**config.mk**
```make
export PLATFORM = ihp-sg13g2
export DESIGN_NAME = pipe_stage_buf
export DESIGN_NICKNAME = d
export VERILOG_FILES = /design/src/rtl/pipe_stage_buf.sv
export SDC_FILE = /design/constraint.sdc
export NUM_CORES = 1
export LEC_CHECK = 0
export ABC_AREA = 1
export BUFFER_PORTS_ARGS = -buffer_cell sg13g2_buf_4
export CORE_AREA = 18 18 268 271
export CTS_CLUSTER_SIZE = 5
export DETAILED_ROUTE_END_ITERATION = 8
export DIE_AREA = 0 0 286 289
export PLACE_DENSITY = 0.66
export SYNTH_ARGS = -nofsm -noshare
export SYNTH_HDL_FRONTEND = slang
export SYNTH_SLANG_ARGS = --single-unit
```
**constraint.sdc**
```tcl
create_clock -name clk -period 8.85 [get_ports clk]
set_input_delay 1.77 -clock clk [delete_from_list [all_inputs] [get_ports clk]]
set_output_delay 1.77 -clock clk [all_outputs]
set_load 0.005 [all_outputs]
```
**src/rtl/pipe_stage_buf.sv**
```systemverilog
// rtl/pipe_stage_buf.sv - generic pipeline stage register with skid buffer, flush and perf counters
module pipe_stage_buf #(
    parameter int DATA_W = 32,
    parameter int NCH    = 5,
    parameter int CNT_W  = 16
) (
    input  logic                  clk,
    input  logic                  reset,
    input  logic                  in_valid,
    output logic                  in_ready,
    input  logic [NCH*DATA_W-1:0] in_data,
    input  logic                  flush,
    output logic                  out_valid,
    input  logic                  out_ready,
    output logic [NCH*DATA_W-1:0] out_data,
    output logic [CNT_W-1:0]      stall_cnt,
    output logic [CNT_W-1:0]      bubble_cnt
);

    localparam int W = NCH * DATA_W;
    localparam logic [CNT_W-1:0] CNT_MAX = '1;

    typedef enum logic [1:0] {
        EMPTY = 2'd0,
        ONE   = 2'd1,
        TWO   = 2'd2
    } state_t;

    state_t         state, state_nxt;
    logic [W-1:0]   main_q, main_nxt;
    logic [W-1:0]   skid_q, skid_nxt;
    logic           in_fire, out_fire;

    assign in_fire  = in_valid && in_ready;
    assign out_fire = out_valid && out_ready;
    assign out_data = main_q;

    always_ff @(posedge clk or posedge reset) begin
        if (reset) begin
            state  <= EMPTY;
            main_q <= '0;
            skid_q <= '0;
        end else begin
            state  <= state_nxt;
            main_q <= main_nxt;
            skid_q <= skid_nxt;
        end
    end

    // Main is zeroed on every path into EMPTY so a bubble presents a nop word.
    always_comb begin
        state_nxt = state;
        main_nxt  = main_q;
        skid_nxt  = skid_q;
        if (flush) begin
            state_nxt = EMPTY;
            main_nxt  = '0;
            skid_nxt  = '0;
        end else begin
            case (state)
                EMPTY: begin
                    if (in_fire) begin
                        state_nxt = ONE;
                        main_nxt  = in_data;
                    end
                end
                ONE: begin
                    if (in_fire && out_fire) begin
                        main_nxt = in_data;
                    end else if (in_fire) begin
                        state_nxt = TWO;
                        skid_nxt  = in_data;
                    end else if (out_fire) begin
                        state_nxt = EMPTY;
                        main_nxt  = '0;
                    end
                end
                TWO: begin
                    if (out_fire) begin
                        state_nxt = ONE;
                        main_nxt  = skid_q;
                        skid_nxt  = '0;
                    end
                end
                default: begin
                    state_nxt = EMPTY;
                    main_nxt  = '0;
                    skid_nxt  = '0;
                end
            endcase
        end
    end

    // Handshake outputs decode registered state only, so out_ready never reaches in_ready.
    always_comb begin
        out_valid = 1'b0;
        in_ready  = 1'b1;
        case (state)
            EMPTY: begin
                out_valid = 1'b0;
                in_ready  = 1'b1;
            end
            ONE: begin
                out_valid = 1'b1;
                in_ready  = 1'b1;
            end
            TWO: begin
                out_valid = 1'b1;
                in_ready  = 1'b0;
            end
            default: begin
                out_valid = 1'b0;
                in_ready  = 1'b1;
            end
        endcase
    end

    always_ff @(posedge clk or posedge reset) begin
        if (reset) begin
            stall_cnt  <= '0;
            bubble_cnt <= '0;
        end else begin
            if (out_valid && !out_ready && stall_cnt != CNT_MAX) begin
                stall_cnt <= stall_cnt + 1'b1;
            end
            if (!out_valid && bubble_cnt != CNT_MAX) begin
                bubble_cnt <= bubble_cnt + 1'b1;
            end
        end
    end

endmodule

```
==> results.ini, run 1 <==
[yosys]
syn_area_um2 = 27900
synth.cells.most_frequent = nand2_1 (375), dfrbpq_1 (354), o21ai_1 (326), inv_1 (182), a22oi_1 (160)
postSynthAreaPerCell_um2 = 17.1
synth.distinct_cells = 25
synth_top_area_cell = dfrbpq_1
synth_top_cells_by_area = dfrbpq_1 (62%), o21ai_1 (11%), nand2_1 (9.8%), a22oi_1 (6.2%), inv_1 (3.6%)
postSynth.topFlopCell = dfrbpq_1
postSynthRegisterBits = 354
yosysWarningCount = 1
netlist_instances = 1635
syn_nets = 1800
yosysSeqAreaShare_pct = 62.2
dominant_cell_by_count_in_the_synthesized_netlist = nand2_1
synth_top_area_share_pct = 62.2

[finish]
finalNetCount = 2349
post_route_cells_drive_above_1_share_pct = 21.3
antenna_cells_inserted = 0
synthToLayoutAreaGrowth_pct = 36.7
postLayoutCoreUtil_pct = 61.3
final-instance-count-excl-fill = 2192
final_cell_area_um2 = 38100

[drt]
detail_route.wirelength_mm = 66.0
drtAntennaViolNets = 0
drt_iter0_markers = 799
detail_routed_net_length_per_standard_cell_um = 30.1
drc = 0
route.vias.total = 13295
number_of_iterations_in_the_first_detailed_routing_pass = 5
avgViaCountPerCell = 6.07

[pwr]
power.ir.vdd_worst_mv = 4.20
p_per_area_nw_per_um2 = 151
p_leak_nw = 1830
report.power.total_mw = 5.77

[worst_hold_path]
hold_start = out_data[27]
min_delay_worst_endpoint = out_data[27]
cells_on_worst_hold_path = 2
hold_path.class = flip-flop to flip-flop

[placed_design]
routability_congestion = 0.582
placed_instances = 2094
hpwlAfterDp_mm = 52.0
placed_cell_area_um2 = 33800
port_buffers = 358

[die]
die_w_um = 286
placement_rows = 66
die_area_um2 = 82700
dieHeight_um = 289
tap_cells = 0
start_util_pct = 44.8
boundaryPins = 359
core_um2 = 62300

[setup_path]
worstSetupStartpointType = primary input
worstReg2RegEnd = out_data[13]
timing.critical_path.required_ns = 9.07
critical_path_class = primary input to asynchronous set/reset pin
r2r_slack_ns = 6.17
timing.reg2reg.worst_path_depth = 16
crit_path_end_kind = asynchronous set/reset pin
critPathArrivalTime_ns = 3.81
r2r-start = state[1]
crit_fanout = 8

[grt]
track_usage_pct = 10.3
antenna_violations_before_repair = 0
grt_pass1_vias = 14050
wire_length_of_the_first_global_routing_pass_mm = 100
grt_start_max_net_pins = 17
grt-ovfl-total = 0

[clock_network]
post_cts.resized_instances = 0
root_buffer = buf_8
clock_tree_from_tritoncts = built
worst_setup_hold_path_clk_slew_ns = 0.02
cts_made_buffers = 88
post-cts-setup-buffer-count = 0
postCtsHoldBufs = 0
htree_levels = 4
cts.path.max_buffers = 3
insertion_delay_ns = 0.41
clock-sinks = 354

[sta]
max-slew-margin-rel_pct = 88.1
final_setup_tns_ns = 0
count_of_endpoints_failing_setup_in_the_final_report = 0
final-hold-violation-count = 0
final_max_slew_viol_count = 0
fanout_violations = 1
worstMarginPinSlew_ns = 0.298
finalCriticalPeriod_ns = 3.58
grt_setup_unrepaired = false
period_utilization_post_route_pct = 40.5
fmax_mhz = 279
fin_worst_skew_ns = 0.00595

[run_status]
violated_checks = max-fanout violations
run_status = complete, but fails checks

[flow_run]
max_cap_violations = 0

==> worst max-delay path by stage <==
stage	cells past startpoint	slack, ns	start	endpoint
floorplan	1	0.91	reset	bubble_cnt[0]
detailed placement	11	4.83	reset	out_data[100]
CTS	11	5.25	reset	out_data[99]
finish	11	5.27	reset	out_data[99]
global route	11	5.08	reset	out_data[94]
global placement	11	4.93	reset	out_data[100]
==> critical path, stage by stage <==
cell and delay, ns:
buf_4 0.06, inv_1 0.10, buf_1 0.17, buf_1 0.20, buf_1 0.20, buf_1 0.21, buf_1 0.21, buf_1 0.21
buf_1 0.24, buf_1 0.21, buf_1 0.24
==> power by group <==
part	internal [mW]	switching [mW]
Combinational	0.386	0.496
Sequential	2.58	0.132
Clock	1.58	0.596
==> sequential cells by signal (all words and copies together), names as in the netlist <==
signal	cells
stall_cnt	16
out_data	160
skid_q	160
bubble_cnt	16
state	2
==> cells by family (layout without fill, tap and decap cells) <==
group | after synthesis | after routing | synth area share, %
buf+inv | 301 | 858 | 6.90
compound gates | 493 | 493 | 17.1
flops | 354 | 354 | 62.2
xor+xnor | 19 | 19 | 0.989
simple gates | 468 | 468 | 12.9
==> layout by cell type (no fill, tap or decap), drive strengths merged <==
master and count:
buf 674, nand2 378, dfrbpq 354, o21ai 326, inv 184, a22oi 160
nand3 49, nor2 17, xnor2 10, xor2 9, nor2b 9, nor3 8
a21oi 6, nand3b 3, nand4 3, a21o 1, and2 1
==> layer usage <==
| layer | wire length (µm) | track usage, % | vias up |
|---|---|---|---|
| Metal4 | 1350 | 0.108 | 2 |
| Metal2 | 33200 | 23.8 | 6210 |
| Metal1 | - | - | 6865 |
| Metal5 | 9 | 0 | - |
| Metal3 | 31500 | 17.7 | 218 |
==> cell type report <==
cell class | instances | area [µm²]
multi-input combinational | 980 | 8640
inverter | 183 | 998
sequential | 354 | 17300
fill | 3106 | 24100
clock inverter | 1 | 5.44
timing repair buffer | 577 | 6790
clock buffer | 97 | 4380
==> stage by stage <==
step           hold WS [ns]  setup WS [ns]
6_report              0.286           5.27
5_1_grt               0.302           5.08
4_1_cts               0.289           5.25
3_5_place_dp          0.282           4.83
3_3_place_gp          0.279           4.93
2_1_floorplan         0.269          0.912
(Power assumes the default switching activity.)
==> inputs of run 2 (changes only) <==
PLACE_DENSITY = 0.69   (was 0.66)
clock period = 3.1 ns   (was 8.85 ns; I/O delays follow)
==> run 2 against run 1 <==
The flow still finishes with violations (max-fanout violations). Routed wire length is 2.0% higher. Sequential power grew to 2.9 times the previous value. Total power grew to 2.9 times the previous value. Critical path depth rose by 4. Die area stayed put. Clock power rose to 2.9 times the previous value. Sequential cell count stayed put. First-iteration DRC count up 7.8%. Worst setup slack got worse by 4.3 ns. Largest cell class unchanged.
==> results.ini, run 2 (synthesis gave the netlist of run 1 again) <==
[placed_design]
port_buffers = 358  ; unchanged
routability_congestion = 0.583  ; was 0.582
placed_instances = 2115  ; was 2094
hpwlAfterDp_mm = 52.8  ; was 52.0 mm
placed_cell_area_um2 = 34000  ; was 33800 µm²

[die]
die_area_um2 = 82700  ; unchanged
boundaryPins = 359  ; unchanged
dieHeight_um = 289  ; unchanged
start_util_pct = 44.8  ; unchanged
tap_cells = 0  ; unchanged
placement_rows = 66  ; unchanged
core_um2 = 62300  ; unchanged
die_w_um = 286  ; unchanged

[clock_network]
insertion_delay_ns = 0.40  ; was 0.41 ns
root_buffer = buf_8  ; unchanged
post_cts.resized_instances = 0  ; unchanged
postCtsHoldBufs = 0  ; unchanged
cts_made_buffers = 88  ; unchanged
clock_tree_from_tritoncts = built  ; unchanged
htree_levels = 4  ; unchanged
post-cts-setup-buffer-count = 0  ; unchanged
clock-sinks = 354  ; unchanged
worst_setup_hold_path_clk_slew_ns = 0.02  ; about the same
cts.path.max_buffers = 3  ; unchanged

[drt]
wl_metal4_mm = 1.53  ; was 1.35 mm
metal3_wirelength_mm = 32.2  ; was 31.5 mm
drc = 0  ; unchanged
number_of_iterations_in_the_first_detailed_routing_pass = 6  ; was 5
detail_routed_net_length_per_standard_cell_um = 30.4  ; was 30.1 µm
avgViaCountPerCell = 6.10  ; was 6.07
drtAntennaViolNets = 0  ; unchanged
routedLengthmetal2_mm = 33.6  ; was 33.2 mm
route.vias.total = 13507  ; was 13295
detail_route.wirelength_mm = 67.3  ; was 66.0 mm
drt_iter0_markers = 861  ; was 799

[pwr]
power.ir.vdd_worst_mv = 11.6  ; was 4.20 mV
p_leak_nw = 1850  ; was 1830 nW
clkPwrFrac_pct = 37.6  ; was 37.7%
p_seq_share_pct = 46.7  ; was 47.0%
netSwitchingFraction_pct = 21.3  ; was 21.2%
p_per_area_nw_per_um2 = 431  ; was 151 nW/µm²
logic_pwr_share_pct = 15.7  ; was 15.3%
switching_power_mw = 3.53  ; was 1.22 mW
p_int_mw = 13.0  ; was 4.54 mW

[setup_path]
critical_path_class = flip-flop to flip-flop  ; was primary input to asynchronous set/reset pin
timing.critical_path.required_ns = 3.38  ; was 9.07 ns
crit_fanout = 8  ; unchanged
worstSetupStartpointType = flip-flop  ; was primary input
critPathArrivalTime_ns = 2.43  ; was 3.81 ns
crit_path_end_kind = flip-flop  ; was asynchronous set/reset pin

[grt]
grt_pass1_vias = 14367  ; was 14050
track_usage_pct = 10.5  ; was 10.3%
antenna_violations_before_repair = 0  ; unchanged
grt-ovfl-total = 0  ; unchanged
grt_start_max_net_pins = 17  ; unchanged
wire_length_of_the_first_global_routing_pass_mm = 103  ; was 100 mm

[finish]
post_route_cells_drive_above_1_share_pct = 21.9  ; was 21.3%
final_cell_area_um2 = 38400  ; was 38100 µm²
synthToLayoutAreaGrowth_pct = 37.5  ; was 36.7%
final-instance-count-excl-fill = 2213  ; was 2192
antenna_cells_inserted = 0  ; unchanged
layout.cells.most_common_list = nand2_1 (375), buf_4 (359), dfrbpq_1 (354)  ; was nand2_1 (375), buf_4 (358), dfrbpq_1 (354)
postLayoutCoreUtil_pct = 61.6  ; was 61.3%
layout_commonest_cell = nand2_1  ; unchanged
finalNetCount = 2370  ; was 2349

[run_status]
violated_checks = max-fanout violations  ; unchanged
run_status = complete, but fails checks  ; unchanged

[sta]
final_max_slew_viol_count = 0  ; unchanged
grt_setup_unrepaired = false  ; unchanged
max-slew-margin-rel_pct = 77.5  ; was 88.1%
fanout_violations = 1  ; unchanged
fin_worst_hold_slack_ns = 0.288  ; was 0.286 ns
fmax_mhz = 465
final_setup_tns_ns = 0  ; unchanged
count_of_endpoints_failing_setup_in_the_final_report = 0  ; unchanged
final-hold-violation-count = 0  ; unchanged
period_utilization_post_route_pct = 69.3
fin_worst_skew_ns = 0.00554  ; was 0.00595 ns
finalCriticalPeriod_ns = 2.15
worstMarginPinSlew_ns = 0.563  ; was 0.298 ns

[worst_hold_path]
hold_path.class = flip-flop to flip-flop  ; unchanged

[flow_run]
max_cap_violations = 0  ; unchanged

[run 2: worst max-delay path, cell delays in order, from the launching register on]
cell	delay, ns
dfrbpq_1	0.23
nand2_1	0.12
nor2b_2	0.08
nand2_1	0.10
nor2b_2	0.08
nand2_1	0.10
nor2b_2	0.08
nand2_1	0.10
nor2b_2	0.10
nand4_1	0.16
nor2b_1	0.15
nand3_1	0.28
nand2_2	0.14
buf_1	0.19
nand2_1	0.08
nand2_1	0.04
[run 2: per-stage QoR]
stage                     total power, mW  worst slack (ns)
after global placement               10.3             0.855
after global routing                 17.1             0.685
after detailed placement             10.3             0.844
after floorplan                      8.83             0.737
final                                16.5             0.952
after CTS                            16.6             0.973
[run 2: layer usage]
layer	global-route usage, %	vias to the layer above	part of all wire, %
Metal5	0	-	0
Metal4	0.0102	0	2.3
Metal3	18.2	273	48
Metal2	24.5	6338	50
Metal1	-	6896	-
[run 2: area by class of cell]
cell class | count | area (µm²)
Sequential cell | 354 | 17300
Clock buffer | 97 | 4380
Inverter | 183 | 1000
Multi-Input combinational cell | 980 | 8640
Timing Repair Buffer | 598 | 6990
Clock inverter | 1 | 5.44
Fill cell | 2977 | 23900
[run 2: worst paths after layout]
path | start | to | slack (ns) | cells past startpoint
max | stall_cnt[0] | stall_cnt[6] | 0.95 | 15
min | skid_q[31] | skid_q[31] | 0.29 | 2
max reg2reg | stall_cnt[0] | stall_cnt[6] | 0.95 | 15
min reg2reg | skid_q[31] | skid_q[31] | 0.29 | 2
max in group asynchronous | reset | out_data[140] | 1.75 | 6
min in group asynchronous | reset | out_data[68] | 0.62 | 3
[run 2: power groups by stage]
stage                     registers [mW]  clock network, mW  logic, mW
after global placement              7.75                  0       2.54
after global routing                7.79               6.43       2.87
after CTS                           7.73               6.24       2.61
final                               7.73               6.22       2.59
after detailed placement            7.76                  0       2.59
after floorplan                     7.66                  0       1.18
==> inputs of run 3 (changes only) <==
ABC_AREA = 0   (was 1)
CORE_AREA = 18 18 273 276   (was 18 18 268 271)
DIE_AREA = 0 0 291 294   (was 0 0 286 289)
PLACE_DENSITY = 0.68   (was 0.69)
clock period = 1.9 ns   (was 3.1 ns; I/O delays follow)
==> run 3 against run 2 <==
The run still ends with max-fanout violations unresolved. Synthesized cell count fell by 8.7%. Die area rose by 3.5%. Critical path type is now flip-flop to output pin. Core utilization fell by 0.72 points.
==> results.ini, run 3 <==
[die]
core_um2 = 65400  ; was 62300 µm²
placement_rows = 68  ; was 66
die_area_um2 = 85600  ; was 82700 µm²
die_w_um = 291  ; was 286 µm
boundaryPins = 359  ; unchanged
tap_cells = 0  ; unchanged
dieHeight_um = 294  ; was 289 µm
start_util_pct = 44.3  ; was 44.8%

[sta]
final-hold-violation-count = 0  ; unchanged
grt_setup_unrepaired = false  ; unchanged
final_setup_tns_ns = 0  ; unchanged
max-slew-margin-rel_pct = 83.6  ; was 77.5%
fin_worst_skew_ns = 0.00484  ; was 0.00554 ns
worstMarginPinSlew_ns = 0.412  ; was 0.563 ns
count_of_endpoints_failing_setup_in_the_final_report = 0  ; unchanged
final_max_slew_viol_count = 0  ; unchanged
finalCriticalPeriod_ns = 1.73
fmax_mhz = 579
period_utilization_post_route_pct = 90.8
fanout_violations = 1  ; unchanged

[yosys]
postSynth.topFlopCell = dfrbpq_1  ; unchanged
synth_top_cells_by_area = dfrbpq_1 (60%), a21o_1 (7.2%), a22oi_1 (6.0%), and2_1 (5.2%), o21ai_1 (5.1%)  ; was dfrbpq_1 (62%), o21ai_1 (11%), nand2_1 (9.8%), a22oi_1 (6.2%), inv_1 (3.6%)
syn_nets = 1657  ; was 1800
muxShareOfSynthArea_pct = 0.627  ; was 0%
synthesized_area_fraction_occupied_by_ao_oa_aoi_and_oai_cells_pct = 18.9  ; was 17.1%
synthXorXnorAreaFrac_pct = 0.652  ; was 0.989%
synth-simple-area-share_pct = 14.6  ; was 12.9%
dominant_cell_by_count_in_the_synthesized_netlist = dfrbpq_1  ; was nand2_1
synth.distinct_cells = 31  ; was 25
yosysWarningCount = 1  ; unchanged
postSynthAreaPerCell_um2 = 19.4  ; was 17.1 µm²
synth_comb_area_leader = compound AO/OA/AOI/OAI gates  ; unchanged
syn_area_um2 = 28900  ; was 27900 µm²
synth.cells.most_frequent = dfrbpq_1 (354), and2_1 (165), a21o_1 (164), o21ai_1 (163), a22oi_1 (161)  ; was nand2_1 (375), dfrbpq_1 (354), o21ai_1 (326), inv_1 (182), a22oi_1 (160)
synth_top_area_share_pct = 59.9  ; was 62.2%
netlist_instances = 1492  ; was 1635
postSynthRegisterBits = 354  ; unchanged
synth_top_area_cell = dfrbpq_1  ; unchanged
yosysSeqAreaShare_pct = 59.9  ; was 62.2%

[setup_path]
crit_path_end_kind = output pin  ; was flip-flop
timing.critical_path.cells = xnor2_1 -> inv_4 -> buf_1 -> buf_4  ; was nand2_1 -> nor2b_2 -> nand2_1 -> nor2b_2 -> nand2_1 -> nor2b_2 -> nand2_1 -> nor2b_2 -> nand4_1 -> nor2b_1 -> nand3_1 -> nand2_2 -> buf_1 -> nand2_1 -> nand2_1
slowest_delay_ns = 0.33  ; was 0.28 ns
critPathArrivalTime_ns = 1.35  ; was 2.43 ns
number_of_buffer_and_inverter_stages_on_the_critical_path = 3  ; was 1
critical_path_class = flip-flop to output pin  ; was flip-flop to flip-flop
timing.critical_path.required_ns = 1.52  ; was 3.38 ns
worstSetupStartpointType = flip-flop  ; unchanged
cell_class_contributing_the_biggest_share_of_worst_path_delay = buffers and inverters  ; was simple AND/OR/NAND/NOR gates
crit_fanout = 7  ; was 8
crit_path_top_delay_cell = xnor2_1  ; was nand3_1

[pwr]
p_leak_nw = 1960  ; was 1850 nW
report.power.total_mw = 23.0  ; was 16.5 mW
p_per_area_nw_per_um2 = 578  ; was 431 nW/µm²
power.ir.vdd_worst_mv = 11.7  ; was 11.6 mV

[finish]
num-fill-cells = 3148  ; was 2977
synthToLayoutAreaGrowth_pct = 37.5  ; about the same
antenna_cells_inserted = 0  ; unchanged
multi_input_comb_area_um2 = 10100  ; was 8640 µm²
finalNetCount = 2264  ; was 2370
layout.cells.most_common_list = buf_4 (367), dfrbpq_1 (354), buf_1 (253)  ; was nand2_1 (375), buf_4 (359), dfrbpq_1 (354)
ff_latch_area_um2 = 17300  ; unchanged
post_route_cells_drive_above_1_share_pct = 23.8  ; was 21.9%
layout_commonest_cell = buf_4  ; was nand2_1

[placed_design]
hpwlAfterDp_mm = 55.4  ; was 52.8 mm
port_buffers = 358  ; unchanged
routability_congestion = 0.581  ; was 0.583

[drt]
number_of_iterations_in_the_first_detailed_routing_pass = 4  ; was 6
wl_metal4_mm = 1.26  ; was 1.53 mm
metal3_wirelength_mm = 34.1  ; was 32.2 mm
avgViaCountPerCell = 6.39  ; was 6.10
detail_routed_net_length_per_standard_cell_um = 33.6  ; was 30.4 µm
drtAntennaViolNets = 0  ; unchanged
detail_route.wirelength_mm = 70.8  ; was 67.3 mm
routedLengthmetal2_mm = 35.5  ; was 33.6 mm
drc = 0  ; unchanged
drt_iter0_markers = 853  ; was 861
route.vias.total = 13463  ; was 13507

[clock_network]
worst_setup_hold_path_clk_slew_ns = 0.02  ; about the same
clock_tree_from_tritoncts = built  ; unchanged
clock-sinks = 354  ; unchanged
insertion_delay_ns = 0.40  ; about the same
htree_levels = 4  ; unchanged
post-cts-setup-buffer-count = 0  ; unchanged
post_cts.resized_instances = 0  ; unchanged
cts.path.max_buffers = 3  ; unchanged
cts_made_buffers = 88  ; unchanged
postCtsHoldBufs = 0  ; unchanged
root_buffer = buf_8  ; unchanged

[grt]
wire_length_of_the_first_global_routing_pass_mm = 108  ; was 103 mm
grt-ovfl-total = 0  ; unchanged
grt_start_max_net_pins = 17  ; unchanged
track_usage_pct = 10.8  ; was 10.5%
antenna_violations_before_repair = 0  ; unchanged
grt_pass1_vias = 14592  ; was 14367

[flow_run]
max_cap_violations = 0  ; unchanged

[run_status]
run_status = complete, but fails checks  ; unchanged
violated_checks = max-fanout violations  ; unchanged

[worst_hold_path]
hold_path.class = primary input to flip-flop  ; was flip-flop to flip-flop

run 3: cell count changes after synthesis, sizes merged, moves of 8 or more:
cell,before,now
mux2,0,10
nand3,49,7
buf,118,134
and2,1,165
nand2,378,15
nand3b,3,96
or3,0,65
nor2b,9,1
inv,183,78
a21oi,6,17
o21ai,326,163
a21o,1,164
run 3: worst paths after layout:
check / from / to / slack, ns / depth (start not counted)
setup reg to reg: state[0] / stall_cnt[6] / 0.31 / 6
hold / removal: in_valid / state[1] / 0.20 / 3
hold reg to reg: out_data[38] / out_data[38] / 0.29 / 2
min in group asynchronous: reset / skid_q[13] / 0.34 / 3
setup / recovery: state[0] / out_valid / 0.17 / 4
max in group asynchronous: reset / out_data[129] / 1.06 / 5
run 3: layout make-up:
cell class,instances,share of cell area (%)
flip-flops and latches,354,43.6
clock buffers,97,11.0
repair buffers,651,19.0
inverters,78,1.11
clock inverters,1,0.0137
multi-input cells,926,25.3
run 3: per-layer routing:
| metal | up-vias | part of all wire, % | GRT usage (%) |
|---|---|---|---|
| Metal1 | 6813 | - | - |
| Metal2 | 6420 | 50 | 25.7 |
| Metal3 | 230 | 48 | 18.4 |
| Metal4 | 0 | 1.8 | 0.0203 |
| Metal5 | - | 0 | 0 |
run 3: per-stage QoR:
step / util, % / hold WS, ns / setup slack, ns / instances / area (µm²)
2_1_floorplan: - / 0.274 / 0.537 / 1492 / 29000
3_3_place_gp: 54.1 / 0.284 / 0.370 / 2007 / 35400
4_1_cts: 60.9 / 0.157 / 0.133 / 2107 / 39800
6_report: 60.9 / 0.195 / 0.174 / 2107 / 39800
3_5_place_dp: 54.2 / 0.289 / 0.243 / 2009 / 35400
5_1_grt: 60.9 / 0.147 / 0.0482 / 2107 / 39800
run 3: cells by family (layout without fill, tap and decap cells):
group / Yosys count / count (layout)
buffers and inverters: 212 / 827
AOI/OAI and AO/OA: 505 / 505
DFF: 354 / 354
xor gates and xnor gates: 13 / 13
and+or+nand+nor: 398 / 398
muxes: 10 / 10
run 3: worst register-to-register path, stage delays in order, from the launching register on:
cell	delay [ns]
dfrbpq_1	0.26
xnor2_1	0.27
inv_4	0.09
nand4_1	0.32
buf_1	0.17
nor4_1	0.19
xor2_1	0.16
run 3: where the power goes:
| group | internal (mW) | total (mW) | switching [mW] |
|---|---|---|---|
| logic | 0.982 | 1.87 | 0.889 |
| clock network | 7.35 | 10.2 | 2.80 |
| registers | 10.7 | 11.0 | 0.266 |
